### src/rtl/keypad_scanner.sv
// 4x4 matrix keypad column scanner: drives one column low per dwell period, samples the rows,
// locks onto the first key found. Optional multi-row rejection: KEYPAD_MULTI_ROW_REJECT_EN.
module keypad_scanner #(
   parameter int SCAN_DIV = 48000
) (
   input  logic       int_osc,
   input  logic       reset,
   input  logic [3:0] row,
   output logic [3:0] col,
   output logic [7:0] key_val,
   output logic       key_pressed
);

   localparam int              CW       = (SCAN_DIV > 1) ? $clog2(SCAN_DIV) : 1;
   localparam logic [CW-1:0]   CNT_LAST = CW'(SCAN_DIV - 1);

   typedef enum logic {
      SCAN = 1'b0,
      HOLD = 1'b1
   } state_e;

   logic [3:0]    row_meta_q, row_s_q;
   logic [CW-1:0] cnt_q;
   state_e        state_q, state_d;
   logic [1:0]    ci_q, ci_d;
   logic [7:0]    key_val_q, key_val_d;
   logic          key_pressed_q, key_pressed_d;

   logic [3:0] rh;
   logic [3:0] hit_row;
   logic [3:0] col_oh;
   logic       sample;
   logic       take;

   assign rh      = ~row_s_q;
   assign hit_row = rh & (~rh + 4'd1);   // isolate lowest set bit
   assign col_oh  = 4'b0001 << ci_q;
   assign sample  = (cnt_q == CNT_LAST);

`ifdef KEYPAD_MULTI_ROW_REJECT_EN
   assign take = (rh != 4'd0) && ((rh & (rh - 4'd1)) == 4'd0);
`else
   assign take = (rh != 4'd0);
`endif

   // NOTE: sequential state uses non-blocking assignments so every flop samples pre-edge values.
   always_ff @(posedge int_osc or negedge reset) begin
      if (!reset) begin
         row_meta_q    <= 4'b1111;
         row_s_q       <= 4'b1111;
         cnt_q         <= '0;
         state_q       <= SCAN;
         ci_q          <= 2'd0;
         key_val_q     <= 8'h00;
         key_pressed_q <= 1'b0;
      end else begin
         row_meta_q    <= row;
         row_s_q       <= row_meta_q;
         cnt_q         <= sample ? '0 : cnt_q + CW'(1);
         state_q       <= state_d;
         ci_q          <= ci_d;
         key_val_q     <= key_val_d;
         key_pressed_q <= key_pressed_d;
      end
   end

   // NOTE: every output of this block is given a default first so no latch is inferred.
   always_comb begin
      state_d       = state_q;
      ci_d          = ci_q;
      key_val_d     = key_val_q;
      key_pressed_d = key_pressed_q;
      if (sample) begin
         case (state_q)
            SCAN: begin
               if (take) begin
                  key_val_d     = {hit_row, col_oh};
                  key_pressed_d = 1'b1;
                  state_d       = HOLD;
               end else begin
                  ci_d = ci_q + 2'd1;
               end
            end
            HOLD: begin
               // Only the latched row matters; other rows on this column are ignored.
               if ((rh & key_val_q[7:4]) == 4'd0) begin
                  key_val_d     = 8'h00;
                  key_pressed_d = 1'b0;
                  ci_d          = ci_q + 2'd1;
                  state_d       = SCAN;
               end
            end
            default: state_d = SCAN;
         endcase
      end
   end

   assign col         = ~col_oh;
   assign key_val     = key_val_q;
   assign key_pressed = key_pressed_q;

endmodule

### config.mk
export PLATFORM = ihp-sg13g2
export DESIGN_NAME = keypad_scanner
export DESIGN_NICKNAME = d
export VERILOG_FILES = /design/src/rtl/keypad_scanner.sv
export SDC_FILE = /design/constraint.sdc
export NUM_CORES = 1
export LEC_CHECK = 0
export ABC_AREA = 1
export BUFFER_PORTS_ARGS = -buffer_cell sg13g2_buf_1
export CAP_MARGIN = 20
export CORE_AREA = 20 20 92 88
export DETAILED_ROUTE_END_ITERATION = 7
export DIE_AREA = 0 0 112 108
export HOLD_SLACK_MARGIN = 0.03
export MAX_ROUTING_LAYER = Metal4
export PLACE_DENSITY = 0.94
export SYNTH_ARGS = -nofsm -noshare
export SYNTH_HDL_FRONTEND = slang
export SYNTH_SLANG_ARGS = --single-unit
### constraint.sdc
create_clock -name int_osc -period 3.89 [get_ports int_osc]
set_input_delay 0.778 -clock int_osc [delete_from_list [all_inputs] [get_ports int_osc]]
set_output_delay 0.778 -clock int_osc [all_outputs]
set_load 0.005 [all_outputs]
==> Word level (Yosys, flattened, before mapping) <==
Index checks and enable logic that the tools add are counted.
{ "totals": {"word_cells": 38, "regBits": 36} }
{ "op_classes": {"reduce_logical": 4, "n_addsub": 3, "shift": 1, "bitwise": 6, "n_eq_ne": 4, "muxes": 13} }
{ "op_table": {"columns": ["cell", "n"], "rows": [
  ["adder 16 x 1 -> 16 bit (second input constant)", 1],
  ["equality test 16 bit (second input constant)", 1],
  ["2-to-1 mux 16 bit", 1],
  ["2-to-1 mux 8 bit", 2],
  ["case mux 8 bit (2 select lines)", 1],
  ["NOT 4 bit", 3],
  ["bitwise AND 4 bit", 2],
  ["AND reduction 3 bit", 2],
  ["adder 4 x 1 -> 4 bit (second input constant)", 1],
  ["zero test 4 bit", 1],
  ["2-to-1 mux 1 bit", 4],
  ["2-to-1 mux 2 bit", 2],
  ["!= test 2 bit (second input constant)", 2],
  ["case mux 1 bit (2 select lines)", 2],
  ["case mux 2 bit (2 select lines)", 1],
  ["nonzero test 4 bit", 1],
  ["<< shifter 1 x 2 -> 4 bit (first input constant)", 1],
  ["adder 2 x 1 -> 2 bit (second input constant)", 1],
  ["!= test 2 x 1 -> 1 bit (second input constant)", 1],
  ["NOT 1 bit", 1]
]} }

==> Depth between registers and ports, before layout <==
Gate-level depths: netlist of the first run.
{ "logic_depth": {"depth_word": 6, "ltp_mapped": 10} }

==> Least setup slack after synthesis of the first run <==
Ideal clock, no wire load.
{ "synth_timing": {"path_kind": "register -> register", "start": "register cnt_q[0]", "end": "register cnt_q[15]", "period_less_slack_ns": 1.305, "arrival_ns": 1.186, "path_slack_ns": 2.585, "required_ns": 3.771, "path_stages_with_launch": 10, "cell_sequence": "dfrbpq_1 -> nand2_2 -> nor3_2 -> nand4_1 -> nor3_2 -> nand3_1 -> nor3_2 -> nand2_1 -> nand2_1 -> nor2b_2"} }
{ "synth_via": {"elab_chain_len": 2} }
{ "synth_lines": {"columns": ["element", "line", "text"], "rows": [
  ["from (decl)", "23", "logic [CW-1:0] cnt_q;"],
  ["from (signal assigned)", "59", "cnt_q <= sample ? '0 : cnt_q + CW'(1);"],
  ["adder 16 x 1 -> 16 bit or equality test 16 bit (tied branches)", "59, 38", null],
  ["2-to-1 mux 16 bit *", "59", null]
]} }
Mark *: on every way between the ends. The rest lies on a longest branch, timed or not.
A chain may end at the register's enable or synchronous reset.

==> Worst setup path after layout of the first run <==
{ "layout_timing": {"start": "register cnt_q[0]", "end": "register key_val_q[7], in the netlist key_val[7]"} }
{ "layout_via": {"elab_chain_len": 2} }
{ "layout_lines": {"columns": ["element", "line", "text"], "rows": [
  ["equality test 16 bit", "38", "assign sample = (cnt_q == CNT_LAST);"],
  ["AND reduction 3 bit (no line)", null, null],
  ["to (signal assigned)", "62", "key_val_q <= key_val_d;"],
  ["to (decl)", "26", "logic [7:0] key_val_q, key_val_d;"]
]} }
Every way passes these cells.

==> results.py, run 1 <==
metrics = {
    "routing": {
        "wire_per_inst_um": 21.8,
        "drc": 0,
        "dr_total_vias": 1037,
        "routed_wl_um": 3880,
        "drt.antenna.violating_nets": 0,
        "avgViaCountPerCell": 5.83,
        "drtIter0Drc": 69,
        "firstDrtPassIters": 4,
    },
    "sta": {
        "drv_fanout": 0,
        "final.setup.tns_ns": 0,
        "rsz0062_at_grt": "false",
        "maxSlewHeadroom_pct": 90.6,
        "fin_skew_ns": 0.00410,
        "maxSlewViolCount": 0,
        "worst_slew_pin_slew_ns": 0.235,
        "finalCriticalPeriod_ns": 1.58,
        "max_freq_mhz": 631,
        "hold_violations": 0,
        "period_share_pct": 40.7,
        "setup_viol": 0,
    },
    "clock_network": {
        "cts.repair.resized": 0,
        "clock-root-buffer": "buf_4",
        "cts_setup_buffers": 0,
        "cts_made_buffers": 9,
        "cts_tree": "done",
        "cts.clk_slew.worst_paths_ns": 0.04,
        "hold_buffers": 0,
        "worstSkewPairLatency_ns": 0.21,
        "clock_path_buffers": 2,
        "clock-sinks": 36,
        "cts-htree-levels": 3,
    },
    "global_routing": {
        "antenna_found_initial": 0,
        "grt_pass1_vias": 1076,
        "grt_max_degree": 9,
        "grt_pass1_wl_um": 6560,
        "grt_use_total_pct": 6.94,
        "gr-total-overflow": 0,
    },
    "floorplan": {
        "core_mm2": 0.00460,
        "boundaryPins": 19,
        "row_count": 17,
        "die_area_mm2": 0.0121,
        "dieHeight_um": 108,
        "num_tap_cells": 0,
        "initial_utilization_pct": 58.1,
        "die_w_um": 112,
    },
    "synthesis": {
        "synth_area_mm2": 0.00267,
        "synth_seq_cells": 36,
        "synth.top_cell.area_share_pct": 66.1,
        "ys_warn_count": 1,
        "post-synth-top-area-cell": "dfrbpq_1",
        "synth.area.top_cells": "dfrbpq_1 66%, nand2_1 5.7%, inv_1 4.1%",
        "mappedNetlistNets": 148,
        "ys_seq_area_share_pct": 66.1,
        "ys_types": 21,
        "syn_avg_cell_area_um2": 18.8,
        "syn_inst": 142,
    },
    "cells_and_area": {
        "fillers": 216,
        "final_layout_size_suffix_gt1_share_pct": 8.99,
        "n_antenna_cell": 0,
        "final_cell_mix": "36 x dfrbpq_1, 24 x inv_1, 24 x buf_1",
        "final_cell_area_mm2": 0.00299,
        "synthToLayoutAreaGrowth_pct": 11.9,
        "layout_commonest_cell": "dfrbpq_1",
        "layout.nets": 182,
    },
    "critical_path": {
        "arrival_ns": 1.66,
        "path_max_fanout": 7,
        "start_kind": "flop",
        "path_class": "reg2reg",
        "worst_setup_path_end_kind": "flop",
        "required_ns": 3.97,
    },
    "outcome": {
        "status": "complete, no violations",
    },
    "place": {
        "post-dp-hpwl_um": 3090,
        "gp_congestion": 0.632,
        "place_area_mm2": 0.00283,
        "portBuffers": 18,
    },
    "power": {
        "ir_drop_mv": 2.25,
        "p_leak_nw": 117,
        "p_per_area_mw_per_mm2": 225,
    },
    "run": {
        "maxCapViolations": 0,
    },
    "worst_hold_path": {
        "holdCritPathClass": "reg2reg",
    },
}
## registers in the layout, summed over array words and instances (netlist names)
name and cells:
row_s_q 4, state_q 1, cnt_q 16, key_pressed 1, key_val 8, row_meta_q 4
ci_q 2
## cell type report
class	count	area (µm²)	area share, %
flip-flops and latches	36	1760	59.1
multi-input cells	83	773	25.9
repair buffers	24	174	5.83
clock buffers	9	131	4.37
inverters	22	123	4.13
clock inverters	4	21.8	0.729
## kinds of logic (layout without fill, tap and decap cells)
group | after synthesis | count (layout) | synth area share, %
flip-flops | 36 | 36 | 66.1
AO/OA/AOI/OAI | 18 | 18 | 6.46
XOR/XNOR | 7 | 7 | 3.81
buffers and inverters | 23 | 59 | 4.96
AND/OR/NAND/NOR | 58 | 58 | 18.7
## cells in the mapped netlist (all sizes together)
master  number
a21o         1
a21oi        4
a221oi       1
buf          1
dfrbpq      36
inv         22
nand2       22
nand2b       1
nand3        5
nand4        2
nor2        12
nor2b        4
nor3        11
nor4         1
o21ai       12
xnor2        4
xor2         3
## through the flow
stage | util, % | hold slack, ns | instances | power, mW | setup slack (ns)
floorplan | - | 0.184 | 142 | 0.505 | 2.58
global placement | 61.7 | 0.185 | 165 | 0.511 | 2.37
detailed placement | 61.7 | 0.184 | 165 | 0.512 | 2.33
CTS | 65.0 | 0.192 | 178 | 0.676 | 2.31
global route | 65.0 | 0.194 | 178 | 0.691 | 2.07
finish | 65.0 | 0.190 | 178 | 0.673 | 2.31
## per-layer routing
layer | wire [µm] | GRT usage, %
Metal4 | 128 | 0.425
Metal2 | 2170 | 12.6
Metal3 | 1590 | 7.60
Metal5 | 0 | -
## final timing paths
| path | slack, ns | cells after the start | startpoint | to |
|---|---|---|---|---|
| max | 2.31 | 9 | cnt_q[0]$_DFF_PN0_ | key_val[7]$_DFFE_PN0P_ |
| max reg2reg | 2.31 | 9 | cnt_q[0]$_DFF_PN0_ | key_val[7]$_DFFE_PN0P_ |
| max in group asynchronous | 2.57 | 3 | reset | key_val[0]$_DFFE_PN0P_ |
| min in group asynchronous | 0.82 | 1 | reset | row_meta_q[0]$_DFF_PN1_ |
| min reg2reg | 0.19 | 0 | row_meta_q[3]$_DFF_PN1_ | row_s_q[3]$_DFF_PN1_ |
| min | 0.19 | 0 | row_meta_q[3]$_DFF_PN1_ | row_s_q[3]$_DFF_PN1_ |
## report_power, final
part / internal (mW) / total, mW / switching [mW]
Sequential: 0.497 / 0.498 / 0.000979
Clock: 0.0876 / 0.166 / 0.0782
Combinational: 0.00224 / 0.00868 / 0.00643
Total: 0.587 / 0.673 / 0.0857
## worst max-delay path: stages, from the launching register on
cell and delay [ns]:
dfrbpq_1 0.22, nand2_2 0.09, nor3_2 0.16, nand4_1 0.21
inv_1 0.08, nand2_1 0.14, inv_2 0.11, nand2_1 0.14
buf_1 0.16, o21ai_1 0.13
Power figures use the tool's default switching activity.
==> run 2: changes to the inputs <==
--- a/config.mk
+++ b/config.mk
@@ -8,12 +8,12 @@
 export ABC_AREA = 1
 export BUFFER_PORTS_ARGS = -buffer_cell sg13g2_buf_1
 export CAP_MARGIN = 20
-export CORE_AREA = 20 20 92 88
+export CORE_AREA = 20 20 99 94
 export DETAILED_ROUTE_END_ITERATION = 7
-export DIE_AREA = 0 0 112 108
+export DIE_AREA = 0 0 119 114
 export HOLD_SLACK_MARGIN = 0.03
 export MAX_ROUTING_LAYER = Metal4
-export PLACE_DENSITY = 0.94
+export PLACE_DENSITY = 0.85
 export SYNTH_ARGS = -nofsm -noshare
 export SYNTH_HDL_FRONTEND = slang
 export SYNTH_SLANG_ARGS = --single-unit
==> constraint.sdc (replaced) <==
create_clock -name int_osc -period 1.4 [get_ports int_osc]
set_input_delay 0.28 -clock int_osc [delete_from_list [all_inputs] [get_ports int_osc]]
set_output_delay 0.28 -clock int_osc [all_outputs]
set_load 0.005 [all_outputs]
==> results.py, run 2 (synthesized netlist as in run 1, its figures left out) <==
metrics = {
    "critical_path": {
        "rr_endpoint": "cnt_q[15]$_DFF_PN0_",
        "path_class": "reg2reg",
        "rr_startpoint": "cnt_q[0]$_DFF_PN0_",
        "r2r_slack_ns": 0.02,
        "r2r_cells": 10,
        "crit_end": "cnt_q[15]$_DFF_PN0_",
        "start_kind": "flop",
        "worst_setup_path_end_kind": "flop",
        "worstSetupStartpoint": "cnt_q[0]$_DFF_PN0_",
        "path_max_fanout": 4,
        "arrival_ns": 1.50,
        "required_ns": 1.52,
    },
    "power": {
        "ir_drop_mv": 4.47,
        "p_per_area_mw_per_mm2": 610,
        "switchingPower_mw": 0.260,
        "p_int_mw": 1.63,
        "sequentialPowerShare_pct": 73.1,
        "p_leak_nw": 157,
        "power_frac_comb_pct": 1.4,
        "pwr-share-clk_pct": 25.5,
        "p_sw_share_pct": 13.7,
    },
    "routing": {
        "wire_per_inst_um": 20.5,
        "drt.antenna.violating_nets": 0,
        "firstDrtPassIters": 4,
        "avgViaCountPerCell": 5.68,
        "routed_wl_um": 3940,
        "drc": 0,
        "drtIter0Drc": 49,
        "dr_total_vias": 1091,
    },
    "sta": {
        "period_share_pct": 98.9,
        "worst_slew_pin_slew_ns": 0.220,
        "setup_viol": 0,
        "final.setup.tns_ns": 0,
        "max_freq_mhz": 722,
        "hold_ws_ns": 0.159,
        "rsz0062_at_grt": "true",
        "finalCriticalPeriod_ns": 1.38,
        "drv_fanout": 0,
        "maxSlewViolCount": 0,
        "maxSlewHeadroom_pct": 91.2,
        "fin_skew_ns": 0.00533,
        "hold_violations": 0,
    },
    "cells_and_area": {
        "post-route-util_pct": 58.0,
        "final_layout_size_suffix_gt1_share_pct": 11.5,
        "fin_cells": 192,
        "layout_commonest_cell": "buf_1",
        "top_register": "cnt_q",
        "final_cell_mix": "37 x buf_1, 35 x dfrbpq_1, 23 x inv_1",
        "synthToLayoutAreaGrowth_pct": 16.3,
        "final_cell_area_mm2": 0.00310,
        "largest_reg_flops": 16,
        "layout.nets": 196,
        "n_antenna_cell": 0,
        "fillers": 281,
    },
    "place": {
        "post-dp-hpwl_um": 2920,
        "portBuffers": 18,
        "place_area_mm2": 0.00291,
        "gp_congestion": 0.643,
        "dp.cells": 175,
    },
    "floorplan": {
        "die_area_mm2": 0.0136,
        "dieHeight_um": 114,
        "row_count": 18,
        "die_w_um": 119,
        "initial_utilization_pct": 49.8,
        "boundaryPins": 19,
        "num_tap_cells": 0,
        "core_mm2": 0.00536,
    },
    "clock_network": {
        "cts_made_buffers": 9,
        "hold_buffers": 0,
        "clock-root-buffer": "buf_4",
        "cts_tree": "done",
        "clock_path_buffers": 2,
        "worstSkewPairLatency_ns": 0.23,
        "cts.clk_slew.worst_paths_ns": 0.04,
        "clock-sinks": 36,
        "cts-htree-levels": 3,
    },
    "outcome": {
        "status": "complete, no violations",
    },
    "run": {
        "maxCapViolations": 0,
    },
    "global_routing": {
        "grt_max_degree": 9,
        "grt_pass1_wl_um": 6310,
        "antenna_found_initial": 0,
        "gr-total-overflow": 0,
        "grt_pass1_vias": 1086,
        "grt_use_total_pct": 6.22,
    },
    "worst_hold_path": {
        "holdCritPathClass": "in2reg",
    },
}
-- run 2: how the worst min path moves through the flow --
stage / cells after the start / end / from / slack [ns]
after CTS: 2 / row_meta_q[0]$_DFF_PN1_ / row[0] / 0.15
after detailed placement: 0 / row_s_q[3]$_DFF_PN1_ / row_meta_q[3]$_DFF_PN1_ / 0.19
after floorplan: 0 / row_s_q[0]$_DFF_PN1_ / row_meta_q[0]$_DFF_PN1_ / 0.18
after global placement: 0 / row_s_q[2]$_DFF_PN1_ / row_meta_q[2]$_DFF_PN1_ / 0.19
after global routing: 2 / row_meta_q[0]$_DFF_PN1_ / row[0] / 0.14
final: 2 / row_meta_q[0]$_DFF_PN1_ / row[0] / 0.16
-- run 2: worst max-delay path: stages, from the launching register on --
cell and delay (ns):
dfrbpq_2 0.20, nand2_2 0.06, nor3_2 0.10, nand4_1 0.15, buf_1 0.12, nor3_2 0.09, nand3_1 0.16, nor3_2 0.19
nand3_1 0.12, nand2_1 0.06, nor2b_2 0.03
-- run 2: routing by layer --
| metal | wire, µm | vias up | track usage, % |
|---|---|---|---|
| Metal4 | 39 | 0 | 0 |
| Metal3 | 1730 | 10 | 7.15 |
| Metal1 | - | 582 | - |
| Metal2 | 2170 | 499 | 11.2 |
| Metal5 | 0 | - | - |
-- run 2: power by group through the flow --
| stage | Sequential (mW) | Combinational [mW] | Clock (mW) |
|---|---|---|---|
| 4_1_cts | 1.38 | 0.0274 | 0.491 |
| 5_1_grt | 1.38 | 0.0299 | 0.530 |
| 3_3_place_gp | 1.40 | 0.0243 | 0 |
| 3_5_place_dp | 1.40 | 0.0274 | 0 |
| 6_report | 1.38 | 0.0267 | 0.483 |
| 2_1_floorplan | 1.40 | 0.00462 | 0 |
-- run 2: repair_timing --
item / in CTS / in global routing
setup buffers: 0 / 4
gates resized for setup: 0 / 5
setup endpoints to repair: 0 / 10
-- run 2: final cells by class --
class | instances | area [µm²] | share of cell area (%)
repair buffers | 38 | 278 | 8.94
inverters | 22 | 125 | 4.03
multi-input cells | 83 | 784 | 25.2
flip-flops and latches | 36 | 1770 | 56.9
clock buffers | 9 | 131 | 4.21
clock inverters | 4 | 21.8 | 0.701
-- run 2: through the flow --
stage,worst slack (ns),power (mW)
3_3_place_gp,0.111,1.42
6_report,0.0157,1.89
3_5_place_dp,0.0172,1.43
5_1_grt,-0.0825,1.94
4_1_cts,0.00377,1.90
2_1_floorplan,0.0947,1.40
==> run 3: changes to the inputs <==
--- a/config.mk
+++ b/config.mk
@@ -6,11 +6,11 @@
 export NUM_CORES = 1
 export LEC_CHECK = 0
 export ABC_AREA = 1
-export BUFFER_PORTS_ARGS = -buffer_cell sg13g2_buf_1
+export BUFFER_PORTS_ARGS = -buffer_cell sg13g2_buf_2
 export CAP_MARGIN = 20
-export CORE_AREA = 20 20 99 94
+export CORE_AREA = 18 18 97 92
 export DETAILED_ROUTE_END_ITERATION = 7
-export DIE_AREA = 0 0 119 114
+export DIE_AREA = 0 0 115 110
 export HOLD_SLACK_MARGIN = 0.03
 export MAX_ROUTING_LAYER = Metal4
 export PLACE_DENSITY = 0.85
==> results.py, run 3 (synthesized netlist as in run 1, its figures left out) <==
metrics = {
    "outcome": {
        "status": "complete, no violations",
    },
    "sta": {
        "final.setup.tns_ns": 0,
        "period_share_pct": 95.1,
        "drv_fanout": 0,
        "hold_ws_ns": 0.167,
        "hold_violations": 0,
        "maxSlewHeadroom_pct": 91.5,
        "final.setup.worst_slack_ns": 0.0691,
        "rsz0062_at_grt": "true",
        "worst_slew_pin_slew_ns": 0.213,
        "maxSlewViolCount": 0,
        "max_freq_mhz": 751,
        "setup_viol": 0,
        "fin_skew_ns": 0.00522,
        "finalCriticalPeriod_ns": 1.33,
    },
    "place": {
        "portBuffers": 18,
        "pre_cts_slack_ns": -0.00412,
        "post-dp-hpwl_um": 2890,
        "gp_congestion": 0.584,
    },
    "global_routing": {
        "grt_use_total_pct": 6.22,
        "gr-total-overflow": 0,
        "grt_pass1_wl_um": 6180,
        "grt_max_degree": 9,
        "antenna_found_initial": 0,
        "grt_pass1_vias": 1071,
    },
    "clock_network": {
        "cts_made_buffers": 9,
        "cts.clk_slew.worst_paths_ns": 0.04,
        "worstSkewPairLatency_ns": 0.22,
        "cts-htree-levels": 3,
        "hold_buffers": 0,
        "clock_path_buffers": 2,
        "clock-root-buffer": "buf_4",
        "clock-sinks": 36,
        "cts_tree": "done",
    },
    "floorplan": {
        "core_mm2": 0.00565,
        "die_w_um": 115,
        "boundaryPins": 19,
        "initial_utilization_pct": 47.2,
        "dieHeight_um": 110,
        "die_area_mm2": 0.0127,
        "num_tap_cells": 0,
        "row_count": 19,
    },
    "worst_hold_path": {
        "hold_start": "row[1]",
        "holdCritPathClass": "in2reg",
    },
    "routing": {
        "drt.antenna.violating_nets": 0,
        "drtIter0Drc": 56,
        "dr_total_vias": 1039,
        "drc": 0,
        "routed_wl_um": 3860,
        "wl_metal4_um": 44,
        "wire_per_inst_um": 20.3,
        "firstDrtPassIters": 4,
        "avgViaCountPerCell": 5.47,
        "wirelength_metal2_um": 2300,
        "metal3WireLength_um": 1520,
    },
    "cells_and_area": {
        "n_antenna_cell": 0,
        "layout.nets": 194,
        "fillers": 312,
        "synthToLayoutAreaGrowth_pct": 17.1,
        "post-route-util_pct": 55.3,
        "multi_input_area_um2": 784,
        "layout_commonest_cell": "dfrbpq_1",
        "top_register": "cnt_q",
        "final_layout_size_suffix_gt1_share_pct": 21.1,
        "final_cell_mix": "33 x dfrbpq_1, 23 x inv_1, 20 x nand2_1",
        "largest_reg_flops": 16,
        "seqCellArea_mm2": 0.00177,
    },
    "critical_path": {
        "path_max_fanout": 4,
        "worstSetupStartpoint": "cnt_q[0]$_DFF_PN0_",
        "r2r_slack_ns": 0.07,
        "cp_cell_sequence": "nand2_2 -> nor3_2 -> nand4_1 -> nor3_2 -> nand3_1 -> nor3_2 -> nand2_1 -> nand2_1 -> nor2b_2",
        "required_ns": 1.50,
        "rr_startpoint": "cnt_q[0]$_DFF_PN0_",
        "cpMostUsedCell": "nor3_2",
        "worst_setup_path_end_kind": "flop",
        "arrival_ns": 1.43,
        "slowest_delay_ns": 0.20,
        "cp_top_family": "simple AND/OR/NAND/NOR gates",
        "cp_num_buf_inv": 0,
        "start_kind": "flop",
        "path_class": "reg2reg",
        "slowest_stage": "nor3_2",
    },
    "run": {
        "maxCapViolations": 0,
    },
    "power": {
        "p_per_area_mw_per_mm2": 602,
        "ir_drop_mv": 4.38,
        "p_leak_nw": 172,
    },
}
## run 3: what timing repair did
action,in CTS,in global routing
endpoints found under the setup margin,5,13
cloned,0,0
setup buffers,0,6
pin swaps,0,5
endpoints found under the hold margin,0,0
gates resized for setup,1,5
## run 3: where the power goes
part           switching [mW]  internal (mW)
Clock                   0.226          0.244
Combinational          0.0175        0.00807
Sequential            0.00261           1.38
Total                   0.246           1.63
## run 3: worst register-to-register path, stage by stage, from the launching register on
cell      delay (ns)
dfrbpq_2        0.19
nand2_2         0.07
nor3_2          0.09
nand4_1         0.15
nor3_2          0.13
nand3_1         0.17
nor3_2          0.20
nand2_1         0.09
nand2_1         0.04
nor2b_2         0.09
## run 3: final timing paths
check | endpoint | cells after the start
max | cnt_q[15]$_DFF_PN0_ | 9
max reg2reg | cnt_q[15]$_DFF_PN0_ | 9
max in group asynchronous | cnt_q[12]$_DFF_PN0_ | 3
min | row_meta_q[1]$_DFF_PN1_ | 2
min in group asynchronous | row_s_q[0]$_DFF_PN1_ | 1
min reg2reg | row_s_q[3]$_DFF_PN1_ | 0
## run 3: metrics by stage
stage          instance area (µm²)  total power [mW]  std cells
4_1_cts                       3060              1.89        184
5_1_grt                       3120              1.93        190
3_3_place_gp                  2910              1.42        171
2_1_floorplan                 2670              1.40        142
6_report                      3120              1.88        190
3_5_place_dp                  2910              1.42        171
## run 3: layout make-up
class	instances	share of cell area [%]
clock inverters	4	0.697
clock buffers	9	4.18
repair buffers	36	9.41
inverters	22	4.01
multi-input cells	83	25.1
flip-flops and latches	36	56.6
## run 3: routing by layer
layer   up-vias  track usage, %  part of all wire, %
Metal2      454            11.3                   60
Metal3        8            7.17                   39
Metal4        0               0                  1.1
Metal1      577               -                    -
Metal5        -               -                    0
